## src/rtl/branch_predictor_table.sv

```systemverilog
// branch_predictor_table
// Direct-mapped table of saturating counters, indexed by PC with an optional
// gshare global-history mode. It is looked up in Decode and updated in MEM.
// Ports:
//   clk, rst_n              rising-edge clock, synchronous active-low reset
//   lookup_valid/pc/offset  decode-stage lookup request
//   prediction              predict taken (combinational)
//   branch_addr             predicted target, lookup_pc + lookup_offset
//   pred_index              table index used; carried down to MEM
//   update_valid/index      MEM-stage resolved branch and its table index
//   update_taken            actual branch decision
//   update_mispredict       prediction differed from outcome
//   branch_count            resolved branches since reset (saturating)
//   mispredict_count        mispredictions since reset (saturating)
module branch_predictor_table #(
  parameter int INDEX_BITS = 4,
  parameter int CTR_BITS   = 2,
  parameter int GSHARE     = 0,
  parameter int HIST_BITS  = 4
) (
  input  logic                  clk,
  input  logic                  rst_n,
  input  logic                  lookup_valid,
  input  logic [31:0]           lookup_pc,
  input  logic [31:0]           lookup_offset,
  output logic                  prediction,
  output logic [31:0]           branch_addr,
  output logic [INDEX_BITS-1:0] pred_index,
  input  logic                  update_valid,
  input  logic [INDEX_BITS-1:0] update_index,
  input  logic                  update_taken,
  input  logic                  update_mispredict,
  output logic [31:0]           branch_count,
  output logic [31:0]           mispredict_count
);

  localparam int DEPTH = 1 << INDEX_BITS;
  localparam logic [CTR_BITS-1:0] CTR_MAX  = {CTR_BITS{1'b1}};
  // Weakly not-taken: all ones shifted right gives 2^(CTR_BITS-1)-1.
  localparam logic [CTR_BITS-1:0] CTR_INIT = CTR_MAX >> 1;
  localparam logic [CTR_BITS-1:0] CTR_ONE  = CTR_BITS'(1'b1);
  localparam logic [31:0]         CNT_MAX  = 32'hFFFF_FFFF;

  logic [CTR_BITS-1:0]   ctr_r [DEPTH];
  logic [31:0]           branch_count_r;
  logic [31:0]           mispredict_count_r;
  logic [INDEX_BITS-1:0] base_s;
  logic [INDEX_BITS-1:0] hist_ext_s;
  logic [INDEX_BITS-1:0] index_s;

  assign base_s = lookup_pc[INDEX_BITS+1:2];

  generate
    if (GSHARE != 0) begin : g_gshare
      logic [HIST_BITS-1:0] ghr_r;

      // Non-speculative global history, shifted on every resolved branch.
      always_ff @(posedge clk) begin
        if (!rst_n) begin
          ghr_r <= {HIST_BITS{1'b0}};
        end else if (update_valid) begin
          if (HIST_BITS == 1) begin
            ghr_r <= HIST_BITS'(update_taken);
          end else begin
            ghr_r <= HIST_BITS'({ghr_r, update_taken});
          end
        end else begin
          ghr_r <= ghr_r;
        end
      end

      assign hist_ext_s = INDEX_BITS'(ghr_r);
    end else begin : g_pc_only
      assign hist_ext_s = {INDEX_BITS{1'b0}};
    end
  endgenerate

  // Lookup index and prediction; uses pre-update state, no bypass.
  always_comb begin
    index_s     = base_s ^ hist_ext_s;
    pred_index  = index_s;
    branch_addr = lookup_pc + lookup_offset;
    if (lookup_valid && rst_n) begin
      prediction = ctr_r[index_s][CTR_BITS-1];
    end else begin
      prediction = 1'b0;
    end
  end

  // Saturating counter table; reset discards a coincident update.
  always_ff @(posedge clk) begin
    if (!rst_n) begin
      for (int i = 0; i < DEPTH; i++) begin
        ctr_r[i] <= CTR_INIT;
      end
    end else if (update_valid) begin
      if (update_taken) begin
        if (ctr_r[update_index] != CTR_MAX) begin
          ctr_r[update_index] <= ctr_r[update_index] + CTR_ONE;
        end
      end else begin
        if (ctr_r[update_index] != {CTR_BITS{1'b0}}) begin
          ctr_r[update_index] <= ctr_r[update_index] - CTR_ONE;
        end
      end
    end
  end

  // Performance counters, saturating rather than wrapping.
  always_ff @(posedge clk) begin
    if (!rst_n) begin
      branch_count_r     <= 32'd0;
      mispredict_count_r <= 32'd0;
    end else if (update_valid) begin
      if (branch_count_r != CNT_MAX) begin
        branch_count_r <= branch_count_r + 32'd1;
      end
      if (update_mispredict && (mispredict_count_r != CNT_MAX)) begin
        mispredict_count_r <= mispredict_count_r + 32'd1;
      end
    end
  end

  assign branch_count     = branch_count_r;
  assign mispredict_count = mispredict_count_r;

endmodule

```

## config.mk

```make
export PLATFORM = ihp-sg13g2
export DESIGN_NAME = branch_predictor_table
export DESIGN_NICKNAME = d
export VERILOG_FILES = /design/src/rtl/branch_predictor_table.sv
export SDC_FILE = /design/constraint.sdc
export NUM_CORES = 1
export LEC_CHECK = 0
export ABC_AREA = 1
export BUFFER_PORTS_ARGS = -buffer_cell sg13g2_buf_4
export CAP_MARGIN = 20
export CORE_ASPECT_RATIO = 0.5
export CORE_UTILIZATION = 59
export DETAILED_ROUTE_END_ITERATION = 12
export GPL_TIMING_DRIVEN = 0
export PLACE_DENSITY = 0.95
export SLEW_MARGIN = 25
export SYNTH_ARGS = -nofsm -noshare
export SYNTH_HDL_FRONTEND = slang
export SYNTH_SLANG_ARGS = --single-unit
```

## constraint.sdc

```tcl
create_clock -name clk -period 4.2 [get_ports clk]
set_input_delay 0.21 -clock clk [delete_from_list [all_inputs] [get_ports clk]]
set_output_delay 0.21 -clock clk [all_outputs]
set_load 0.01 [all_outputs]
```

-- Yosys cells after proc, flatten, opt, wreduce, memory -nomap -nowiden
Memories as Yosys holds them, arrays and structs flattened.
Cells that the tools add are included.
- add/sub/neg operators: 5
- reduce and logical (&&, ||, !) cells: 6
- bitwise operators: 1
- eq/ne operators: 3
- muxes and demuxes: 16
- operators with widths (kind ; number):
    32-bit by 1-bit adder with 32-bit output, second input constant ; 2
    32-bit inequality test, second input constant ; 2
    32-bit adder ; 1
    1-bit 2-to-1 mux ; 13
    2-bit 2-to-1 mux ; 2
    4-bit 2-to-1 mux ; 1
    2-bit AND reduction ; 2
    2-bit by 1-bit adder with 2-bit output, second input constant ; 1
    1-bit logical AND ; 2
    2-bit inequality test, second input constant ; 1
    2-bit nonzero test ; 1
    2-bit OR reduction ; 1
    2-bit by 1-bit subtractor with 2-bit output, second input constant ; 1
    1-bit bitwise OR ; 1
- RAM bits: 32
- input bits: 74
- output and inout bits: 101
- memories kept: 1
- bits in registers: 64
- memory list (memory ; words ; width ; rd ports ; clocked after Yosys merged registers in ; write ports ; RTL line ; text):
    ctr_r ; 16 ; 2 ; 2 ; 0 ; 16 ; 44 ; logic [CTR_BITS-1:0] ctr_r [DEPTH];

-- Depth between registers and ports, before layout
Gate-level depths: netlist (run 1).
An unclocked memory read counts as a cell.
- depth in word-level cells: 10
- gate-level depth with buffers: 35

-- Worst setup path before layout (run 1)
No wires, ideal clock.
- kind: input-to-output
- start point: input lookup_pc[2]
- end point: output branch_addr[31]
- path buffers: 1
- stages: 35
- data arrival time: 2.085 ns
- setup slack: 1.905 ns
- path through: buf_4 -> nand2_1 -> nor2b_1 -> nand2_1 -> nand2_1 -> nand3_1 -> nand2_2 -> nand2_1 -> nand2_1 -> nand2_1 -> nand2_2 -> nand2_1 -> nand2_2 -> nand2_1 -> nand2_2 -> nand2_1 -> nand2_1 -> nand2_1 -> nand2_1 -> nand2_1 -> nand2_1 -> nand2_1 -> nand2_2 -> nand2_1 -> nand2_1 -> nand2_1 -> nand2_1 -> nand2_2 -> nand2_2 -> nand2_1 -> nand2_1 -> nand3_1 -> nand2_1 -> nand2_1 -> nand2_1
- longest elaborated chain between the ends: 1
- ends and longest elaborated chain (what ; RTL line ; text):
    start: declaration ; 24 ; input logic [31:0] lookup_pc,
    32-bit adder ; 82 ; branch_addr = lookup_pc + lookup_offset;
    end: declaration ; 27 ; output logic [31:0] branch_addr,
No other way between the ends.

-- Final worst setup path (run 1)
- start point: input lookup_offset[0]
- end point: output branch_addr[31]
- longest elaborated chain between the ends: 1
- ends and longest elaborated chain (what ; RTL line ; text):
    start: declaration ; 25 ; input logic [31:0] lookup_offset,
    32-bit adder ; 82 ;
No other way between the ends.

==> out/results.ini, run 1 <==
[outcome]
status=finished, violations left
violations=fanout limit

[power]
seq_power_share_pct=51.8
comb_power_share_pct=12.8
internal-power_mw=1.94
fin_total_pwr_mw=2.37
ir_drop_uv=3130
p_clk_share_pct=35.4
swShare_pct=18.1
p_sw_mw=0.428
leakagePower_nw=315
power-per-cell-area_nw_per_um2=154

[final_layout]
layout-drive-gt1-share_pct=20.1
area_growth_pct=36.4
postLayoutCoreUtil_pct=83.3
final_cells=1173
final_nets=1249
diodes=0
fin_area_um2=15300

[logic_synthesis]
synth_area_um2=11200
ys_ff_latch=96
yosysSeqAreaShare_pct=41.9
yosys_warnings=1
synth-main-ff-cell=dfrbpq_1
syn_avg_cell_area_um2=12.9
synthCells=868
ys_types=33

[timing]
max_freq_ghz=0.355
setup_viol=0
rsz0062_at_grt=no
finalHoldViolCount=0
tightest_slew_ns=0.353
fin_skew_ns=0.00721
drv_fanout=1
fin_crit_sh_pct=67.1
period_needed_ns=2.82
relSlewSlack_pct=85.9
setup_tns_ns=0
drv_slew=0

[routing]
wl_per_cell_um=22.5
viasPerCell=5.57
wl_metal2_um=14700
drc=0
wl_um=26400
wl_metal3_um=10600
first_pass_iters=5
vias=6535
ant_nets=0
drt_iter0_markers=507
wl_metal4_um=1040

[worst_setup_path]
worstSetupStartpointType=input port
path_max_fanout=3
r2r_cells=23
arrival_ns=2.61
cpMaxStageDelayCell=o21ai_1
cpMostUsedCell=nand2_1
cp_data_required_time_ns=3.99
slowest_delay_ns=0.18
crit_path_end_kind=output port
critical_path_class=input port to output port

[global_route]
grt_start_max_net_pins=17
grt-ovfl-total=0
antenna_found_initial=0
grt_pass1_wl_um=41600
track_usage_pct=11.4
grt_pass1_vias=6518

[place]
numPortBuffers=173
dp.cells=1156
place.detailed.hpwl_um=21700
gp_congestion=0.499
place_area_um2=14600

[clocking]
cts_buffer_depth=2
htreeDepth=4
clk_pin_slew_worst_paths_ns=0.03
hold_buffers=0
cts_setup_buffers=0
cts_resized=0
cts_inserted_buffers=17
insertion_delay_ns=0.29
cts_tree=built
clock-sinks=96
root_buffer=buf_8

[worst_hold_path]
hold_depth=3
hold_path_class=input port to flop

[floorplanning]
fp-row-count=25
core_area_um2=18400
die_y_um=133
start_util_pct=61.0
taps=0
die_area_um2=30500
design.portCount=175
die_x_um=230

[flow_run]
maxCapViolations=0

[metrics by stage]
stage | setup slack (ns) | hold slack, ns
2_1_floorplan | 1.90 | 0.269
3_3_place_gp | 1.47 | 0.281
3_5_place_dp | 1.36 | 0.287
4_1_cts | 1.35 | 0.118
5_1_grt | 1.04 | 0.128
6_report | 1.38 | 0.134
[layer usage]
metal | up-vias | global-route usage (%) | part of all wire [%]
Metal1 | 3411 | - | -
Metal2 | 2892 | 29.9 | 56
Metal3 | 224 | 17.0 | 40
Metal4 | 8 | 0.201 | 3.9
Metal5 | - | 0 | 0.21
[sequential cells by signal, indices dropped and copies added, names as in the netlist]
name / cells
branch_count: 32
mispredict_count: 32
ctr_r: 32
[worst paths after layout]
check / slack [ns] / end / start
worst max-delay path: 1.38 / branch_addr[31] / lookup_offset[0]
worst min-delay path: 0.13 / branch_count[31] / update_valid
worst max register to register: 1.55 / branch_count[31] / branch_count[3]
worst min register to register: 0.30 / ctr_r[2][0] / ctr_r[2][0]
[power by group through the flow]
stage	sequential [mW]	clock [mW]	combinational, mW
floorplan	1.24	0	0.147
global placement	1.24	0	0.285
detailed placement	1.24	0	0.299
CTS	1.23	0.845	0.301
global route	1.23	0.880	0.331
finish	1.23	0.837	0.303
[cells by family (layout without fill, tap and decap cells)]
kind of cell,count (synthesis),count (layout),synth area share [%]
AND/OR/NAND/NOR,491,491,36.7
buffers and inverters,134,344,6.99
flip-flops,96,96,41.9
AO/OA/AOI/OAI,113,113,10.1
XOR/XNOR,33,33,4.26
other,1,96,0.0646
[Yosys cell counts, types with 4 or more instances]
library cell  instances  area share [%]
a21oi_1              44             3.6
and3_1                6            0.68
nand2_1             144             9.3
nand2b_1             10            0.81
nand4_1              14             1.4
nor2b_2               8            0.90
a21o_1               11             1.2
xor2_1                8             1.0
nor3_1               57             4.6
nand2_2              14             1.4
or2_1                11            0.89
nand3_1              24             1.9
nor4_1                7            0.68
o21ai_1              23             1.9
nor2_1              146             9.4
xnor2_1              25             3.2
nor3_2                4            0.58
inv_2                 5            0.32
or2_2                 9            0.87
a22oi_1              32             3.1
and2_1               15             1.2
buf_1                18             1.2
inv_1               109             5.3
dfrbpq_1             96              42
nor2b_1              15             1.2
[critical path, delay by kind of cell]
family / cells / cell delay (ns)
AO/OA/AOI/OAI: 1 / 0.18
buffers and inverters: 2 / 0.17
AND/OR/NAND/NOR: 33 / 2.06
[placed cells by master (no fill, tap or decap)]
| master | netlist | routed |
|---|---|---|
| tiehi | 1 | 96 |
| and2_1 | 15 | 15 |
| a221oi_1 | 3 | 3 |
| nor2_1 | 146 | 146 |
| inv_2 | 5 | 5 |
| inv_4 | 1 | 1 |
| or2_1 | 11 | 11 |
| o21ai_1 | 23 | 23 |
| or2_2 | 9 | 9 |
| inv_1 | 109 | 109 |
| nor2b_2 | 8 | 8 |
| nor4_2 | 1 | 1 |
| nand2_1 | 144 | 144 |
| buf_16 | 0 | 16 |
| buf_4 | 1 | 174 |
| and4_1 | 1 | 1 |
| xnor2_1 | 25 | 25 |
| a21oi_1 | 44 | 44 |
| a22oi_1 | 32 | 32 |
| nor2_2 | 3 | 3 |
| nor3_1 | 57 | 57 |
| nand2b_1 | 10 | 10 |
| or4_1 | 2 | 2 |
| buf_8 | 0 | 1 |
| nor4_1 | 7 | 7 |
| nand2_2 | 14 | 14 |
| xor2_1 | 8 | 8 |
| and3_1 | 6 | 6 |
| nand3_1 | 24 | 24 |
| a21o_1 | 11 | 11 |
| nand4_1 | 14 | 14 |
| nor2b_1 | 15 | 15 |
| buf_1 | 18 | 38 |
| nor3_2 | 4 | 4 |
| dfrbpq_1 | 96 | 96 |
[area by class of cell]
| cell class | instances | area, um2 |
|---|---|---|
| tie | 96 | 697 |
| inverter | 115 | 640 |
| multi-input combinational | 637 | 5740 |
| fill | 711 | 3080 |
| sequential | 96 | 4700 |
| buffer | 19 | 145 |
| timing repair buffer | 193 | 2660 |
| clock buffer | 17 | 749 |
Power figures use the tool's default switching activity.
==> run 2, diff against run 1 <==
Settings changed: CORE_UTILIZATION 59 to 50, PLACE_DENSITY 0.95 to 0.89.
Clock period 4.2 ns to 2.45 ns, I/O delays scaled along.
==> run 2 against run 1 <==
  * The flow finishes with violations (fanout limit, setup timing)
  * Non-clock buffer count grew 86
  * Highest routed layer unchanged
  * Sequential share of layout area shrank 1.6 points
  * Cell count grew 7.3%
  * Count of clock-buffer cells in the layout is the same
==> out/results.ini, run 2 (synthesis gave the netlist of run 1 again) <==
[clocking]
insertion_delay_ns=0.29  ; about the same
cts_tree=built  ; unchanged
clk_pin_slew_worst_paths_ns=0.03  ; about the same
htreeDepth=4  ; unchanged
root_buffer=buf_8  ; unchanged
cts_buffer_depth=2  ; unchanged
cts_inserted_buffers=17  ; unchanged
clock-sinks=96  ; unchanged

[final_layout]
layout_common_cells=buf_4 (173), nor2_1 (140), buf_1 (118)  ; was buf_4 (174), nor2_1 (146), nand2_1 (144)
final_nets=1335  ; was 1249
final_common_cell=buf_4  ; unchanged
area_growth_pct=44.3  ; was 36.4%
layout-drive-gt1-share_pct=23.9  ; was 20.1%
diodes=0  ; unchanged

[routing]
drt_iter0_markers=630  ; was 507
ant_nets=0  ; unchanged
wl_per_cell_um=23.0  ; was 22.5 um
vias=7052  ; was 6535
wl_metal4_um=1860  ; was 1040 um
drc=0  ; unchanged
wl_um=28900  ; was 26400 um
wl_metal3_um=10300  ; was 10600 um
first_pass_iters=4  ; was 5
wl_metal2_um=16700  ; was 14700 um
viasPerCell=5.60  ; was 5.57

[power]
fin_total_pwr_mw=4.11  ; was 2.37 mW
ir_drop_uv=7360  ; was 3130 uV
leakagePower_nw=458  ; was 315 nW
power-per-cell-area_nw_per_um2=253  ; was 154 nW/um2

[timing]
finalWorstSetupSlack_ns=-0.216  ; was 1.38 ns
finalHoldViolCount=0  ; unchanged
max_freq_ghz=0.375
fin_skew_ns=0.00377  ; was 0.00721 ns
drv_fanout=1  ; unchanged
relSlewSlack_pct=86.9  ; was 85.9%
setup_tns_ns=-1.22  ; was 0 ns
rsz0062_at_grt=yes  ; was no
tightest_slew_ns=0.329  ; was 0.353 ns
drv_slew=0  ; unchanged
period_needed_ns=2.67
setup_viol=10  ; was 0
fin_crit_sh_pct=109

[worst_setup_path]
critPathTopFamily=simple AND/OR/NAND/NOR gates  ; unchanged
arrival_ns=2.83  ; was 2.61 ns
cp_data_required_time_ns=2.61  ; was 3.99 ns
worstSetupStartpointType=flop  ; was input port
crit_path_end_kind=flop  ; was output port
cpMaxStageDelayCell=dfrbpq_2  ; was o21ai_1
slowest_delay_ns=0.19  ; was 0.18 ns
critPathBufInv=7  ; was 2
path_max_fanout=2  ; was 3
cpMostUsedCell=nor2b_2  ; was nand2_1
critical_path_class=flop to flop  ; was input port to output port

[floorplanning]
taps=0  ; unchanged
design.portCount=175  ; unchanged
fp-row-count=27  ; was 25
start_util_pct=52.0  ; was 61.0%
die_area_um2=34800  ; was 30500 um2
die_y_um=141  ; was 133 um
core_area_um2=21600  ; was 18400 um2
die_x_um=247  ; was 230 um

[place]
gp_congestion=0.500  ; was 0.499
numPortBuffers=173  ; unchanged
place.detailed.hpwl_um=21500  ; was 21700 um

[global_route]
grt-ovfl-total=0  ; unchanged
grt_pass1_wl_um=42400  ; was 41600 um
grt_start_max_net_pins=17  ; unchanged
antenna_found_initial=0  ; unchanged
grt_pass1_vias=6518  ; unchanged
track_usage_pct=10.2  ; was 11.4%

[outcome]
status=finished, violations left  ; unchanged
violations=fanout limit, setup timing  ; was fanout limit

[flow_run]
maxCapViolations=0  ; unchanged

[worst_hold_path]
hold_path_class=input port to flop  ; unchanged

## run 2: cell type report
type                    instances  area (um2)
tie cells                      96         697
flip-flops and latches         96        4710
repair buffers                279        3310
fillers                       957        5390
clock buffers                  17         749
plain buffers                  19         145
multi-input cells             637        5950
inverters                     115         644
## run 2: path summary, 6_finish.rpt
| path | startpoint | end | slack [ns] | cells after the start |
|---|---|---|---|---|
| hold / removal | update_valid | branch_count[31] | 0.05 | 3 |
| hold reg to reg | ctr_r[2][0] | ctr_r[2][0] | 0.29 | 2 |
| setup / recovery | mispredict_count[1] | mispredict_count[31] | -0.22 | 29 |
| setup reg to reg | mispredict_count[1] | mispredict_count[31] | -0.22 | 29 |
## run 2: worst reg2reg max path: cells and delay by family (launching register included)
| family | cells | stage delay (ns) |
|---|---|---|
| AND/OR/NAND/NOR | 21 | 1.89 |
| buffers and inverters | 7 | 0.37 |
| flip-flops | 1 | 0.19 |
| AO/OA/AOI/OAI | 1 | 0.09 |
## run 2: repair_timing
item | in CTS | in global routing
resized for setup | 9 | 58
endpoints found under the setup margin | 11 | 26
hold buffers | 0 | 0
setup buffers | 52 | 46
pin swaps | 5 | 20
## run 2: per-stage QoR
step | cells | util, % | setup slack [ns] | area (um2) | hold WS (ns)
after floorplan | 963 | - | 0.254 | 11900 | 0.250
after global placement | 1136 | 66.8 | -0.0915 | 14400 | 0.279
after detailed placement | 1156 | 67.5 | -0.196 | 14600 | 0.284
after CTS | 1225 | 72.9 | -0.0252 | 15700 | 0.0346
after global routing | 1259 | 75.1 | -0.390 | 16200 | 0.0461
final | 1259 | 75.1 | -0.216 | 16200 | 0.0474
## run 2: power by group
group | total [mW] | internal [mW] | switching, mW
Combinational | 0.563 | 0.271 | 0.292
Sequential | 2.11 | 2.10 | 0.00512
Clock | 1.44 | 0.976 | 0.462
## run 2: per-layer routing
layer	up-vias	global-route usage (%)	part of all wire (%)
Metal1	3578	-	-
Metal2	3108	29.1	58
Metal3	364	13.6	36
Metal4	2	0.258	6.4
Metal5	-	0	0.0035
==> run 3, diff against run 2 <==
Settings changed: RECOVER_POWER set to 100.
==> run 3 against run 2 <==
  * The run still ends with fanout limit, setup timing unresolved
  * Critical path depth did not move
  * First-iteration DRC count fell by 1.9%
  * Register-to-register slack barely moved
  * Combinational power barely moved
  * Cell count did not move
  * Largest power group unchanged
  * Highest routed layer is now Metal4
==> out/results.ini, run 3 (synthesis gave the netlist of run 1 again) <==
[timing]
relSlewSlack_pct=86.9  ; about the same
drv_slew=0  ; unchanged
fin_crit_sh_pct=109  ; about the same
fin_skew_ns=0.00436  ; was 0.00377 ns
setup_tns_ns=-1.26  ; was -1.22 ns
period_needed_ns=2.67  ; about the same
drv_fanout=1  ; unchanged
setup_viol=10  ; unchanged
finalWorstSetupSlack_ns=-0.218  ; was -0.216 ns
finalHoldViolCount=0  ; unchanged
tightest_slew_ns=0.329  ; about the same
max_freq_ghz=0.375  ; about the same
rsz0062_at_grt=yes  ; unchanged
whs_ns=0.0464  ; was 0.0474 ns

[worst_setup_path]
arrival_ns=2.83  ; about the same
cpMaxStageDelayCell=dfrbpq_2  ; unchanged
cp_data_required_time_ns=2.61  ; about the same
slowest_delay_ns=0.19  ; about the same
path_max_fanout=2  ; unchanged
cpMostUsedCell=nor2b_2  ; unchanged
crit_path_end_kind=flop  ; unchanged
critical_path_class=flop to flop  ; unchanged
worstSetupStartpointType=flop  ; unchanged

[floorplanning]
start_util_pct=52.0  ; unchanged
taps=0  ; unchanged
die_area_um2=34800  ; unchanged
fp-row-count=27  ; unchanged
core_area_um2=21600  ; unchanged
design.portCount=175  ; unchanged
die_y_um=141  ; unchanged
die_x_um=247  ; unchanged

[global_route]
antenna_found_initial=0  ; unchanged
grt_start_max_net_pins=17  ; unchanged
grt-ovfl-total=0  ; unchanged
gr-usage-metal3_pct=13.6  ; unchanged
grt_pass1_wl_um=42400  ; unchanged
grt_pass1_vias=6518  ; unchanged
use_metal4_pct=0.258  ; unchanged
grt_use_metal2_pct=29.1  ; unchanged
track_usage_pct=10.2  ; unchanged
grt-busiest-layer=Metal2  ; unchanged

[routing]
vias=7080  ; was 7052
drc=0  ; unchanged
wl_per_cell_um=23.0  ; about the same
ant_nets=0  ; unchanged
first_pass_iters=5  ; was 4
drt_iter0_markers=618  ; was 630
wl_um=29000  ; was 28900 um
viasPerCell=5.62  ; was 5.60

[clocking]
cts_buffer_depth=2  ; unchanged
clock-sinks=96  ; unchanged
cts_tree=built  ; unchanged
insertion_delay_ns=0.29  ; about the same
htreeDepth=4  ; unchanged
clk_pin_slew_worst_paths_ns=0.03  ; about the same
cts_inserted_buffers=17  ; unchanged
hold_buffers=0  ; unchanged
root_buffer=buf_8  ; unchanged

[power]
ir_drop_uv=7580  ; was 7360 uV
leakagePower_nw=455  ; was 458 nW
power-per-cell-area_nw_per_um2=254  ; was 253 nW/um2

[place]
gp_congestion=0.500  ; unchanged
numPortBuffers=173  ; unchanged
pre_cts_slack_ns=-0.196  ; unchanged
place.detailed.hpwl_um=21500  ; unchanged

[worst_hold_path]
hold_path_class=input port to flop  ; unchanged

[final_layout]
layout_common_cells=nor2_1 (140), buf_4 (140), buf_1 (126)  ; was buf_4 (173), nor2_1 (140), buf_1 (118)
diodes=0  ; unchanged
layout-drive-gt1-share_pct=21.3  ; was 23.9%
area_growth_pct=43.8  ; was 44.3%
final_nets=1335  ; unchanged

[outcome]
status=finished, violations left  ; unchanged
violations=fanout limit, setup timing  ; unchanged

[flow_run]
maxCapViolations=0  ; unchanged

run 3: cell type report:
| class | count | area [um2] |
|---|---|---|
| Multi-Input combinational cell | 637 | 5950 |
| Fill cell | 963 | 5450 |
| Sequential cell | 96 | 4710 |
| Timing Repair Buffer | 279 | 3260 |
| Clock buffer | 17 | 749 |
| Tie cell | 96 | 697 |
| Inverter | 115 | 644 |
| Buffer | 19 | 145 |
run 3: timing repair:
action	CTS	global route
pin swaps	5	20
setup buffers	52	46
gates cloned	0	0
gates resized for setup	9	58
setup endpoints to repair	11	26
run 3: metal layers:
metal | vias up | wire length (um)
Metal1 | 3584 | -
Metal2 | 3158 | 16800
Metal3 | 338 | 10500
Metal4 | 0 | 1750
Metal5 | - | 0
run 3: worst paths after layout:
path	end	depth (start not counted)	slack, ns	startpoint
worst max register to register	mispredict_count[31]	29	-0.22	mispredict_count[1]
worst max-delay path	mispredict_count[31]	29	-0.22	mispredict_count[1]
worst min register to register	ctr_r[2][0]	2	0.29	ctr_r[2][0]
worst min-delay path	branch_count[31]	3	0.05	update_valid
run 3: through the flow:
stage / cells / util [%] / area (um2) / power, mW
finish: 1259 / 74.8 / 16200 / 4.11
global route: 1259 / 74.8 / 16200 / 4.22
CTS: 1225 / 72.9 / 15700 / 4.08
detailed placement: 1156 / 67.5 / 14600 / 2.63
global placement: 1136 / 66.8 / 14400 / 2.61
floorplan: 963 / - / 11900 / 2.37
run 3: worst max-delay path: cells and delay by family, from the launching register on:
kind            cells  cell delay [ns]
compound gates      1             0.09
simple gates       21             1.90
buf+inv             7             0.36
flops               1             0.19
run 3: report_power, final:
group,switching [mW],total (mW),internal (mW)
sequential,0.00505,2.11,2.10
combinational,0.292,0.562,0.270
clock,0.463,1.44,0.976
total,0.760,4.11,3.35
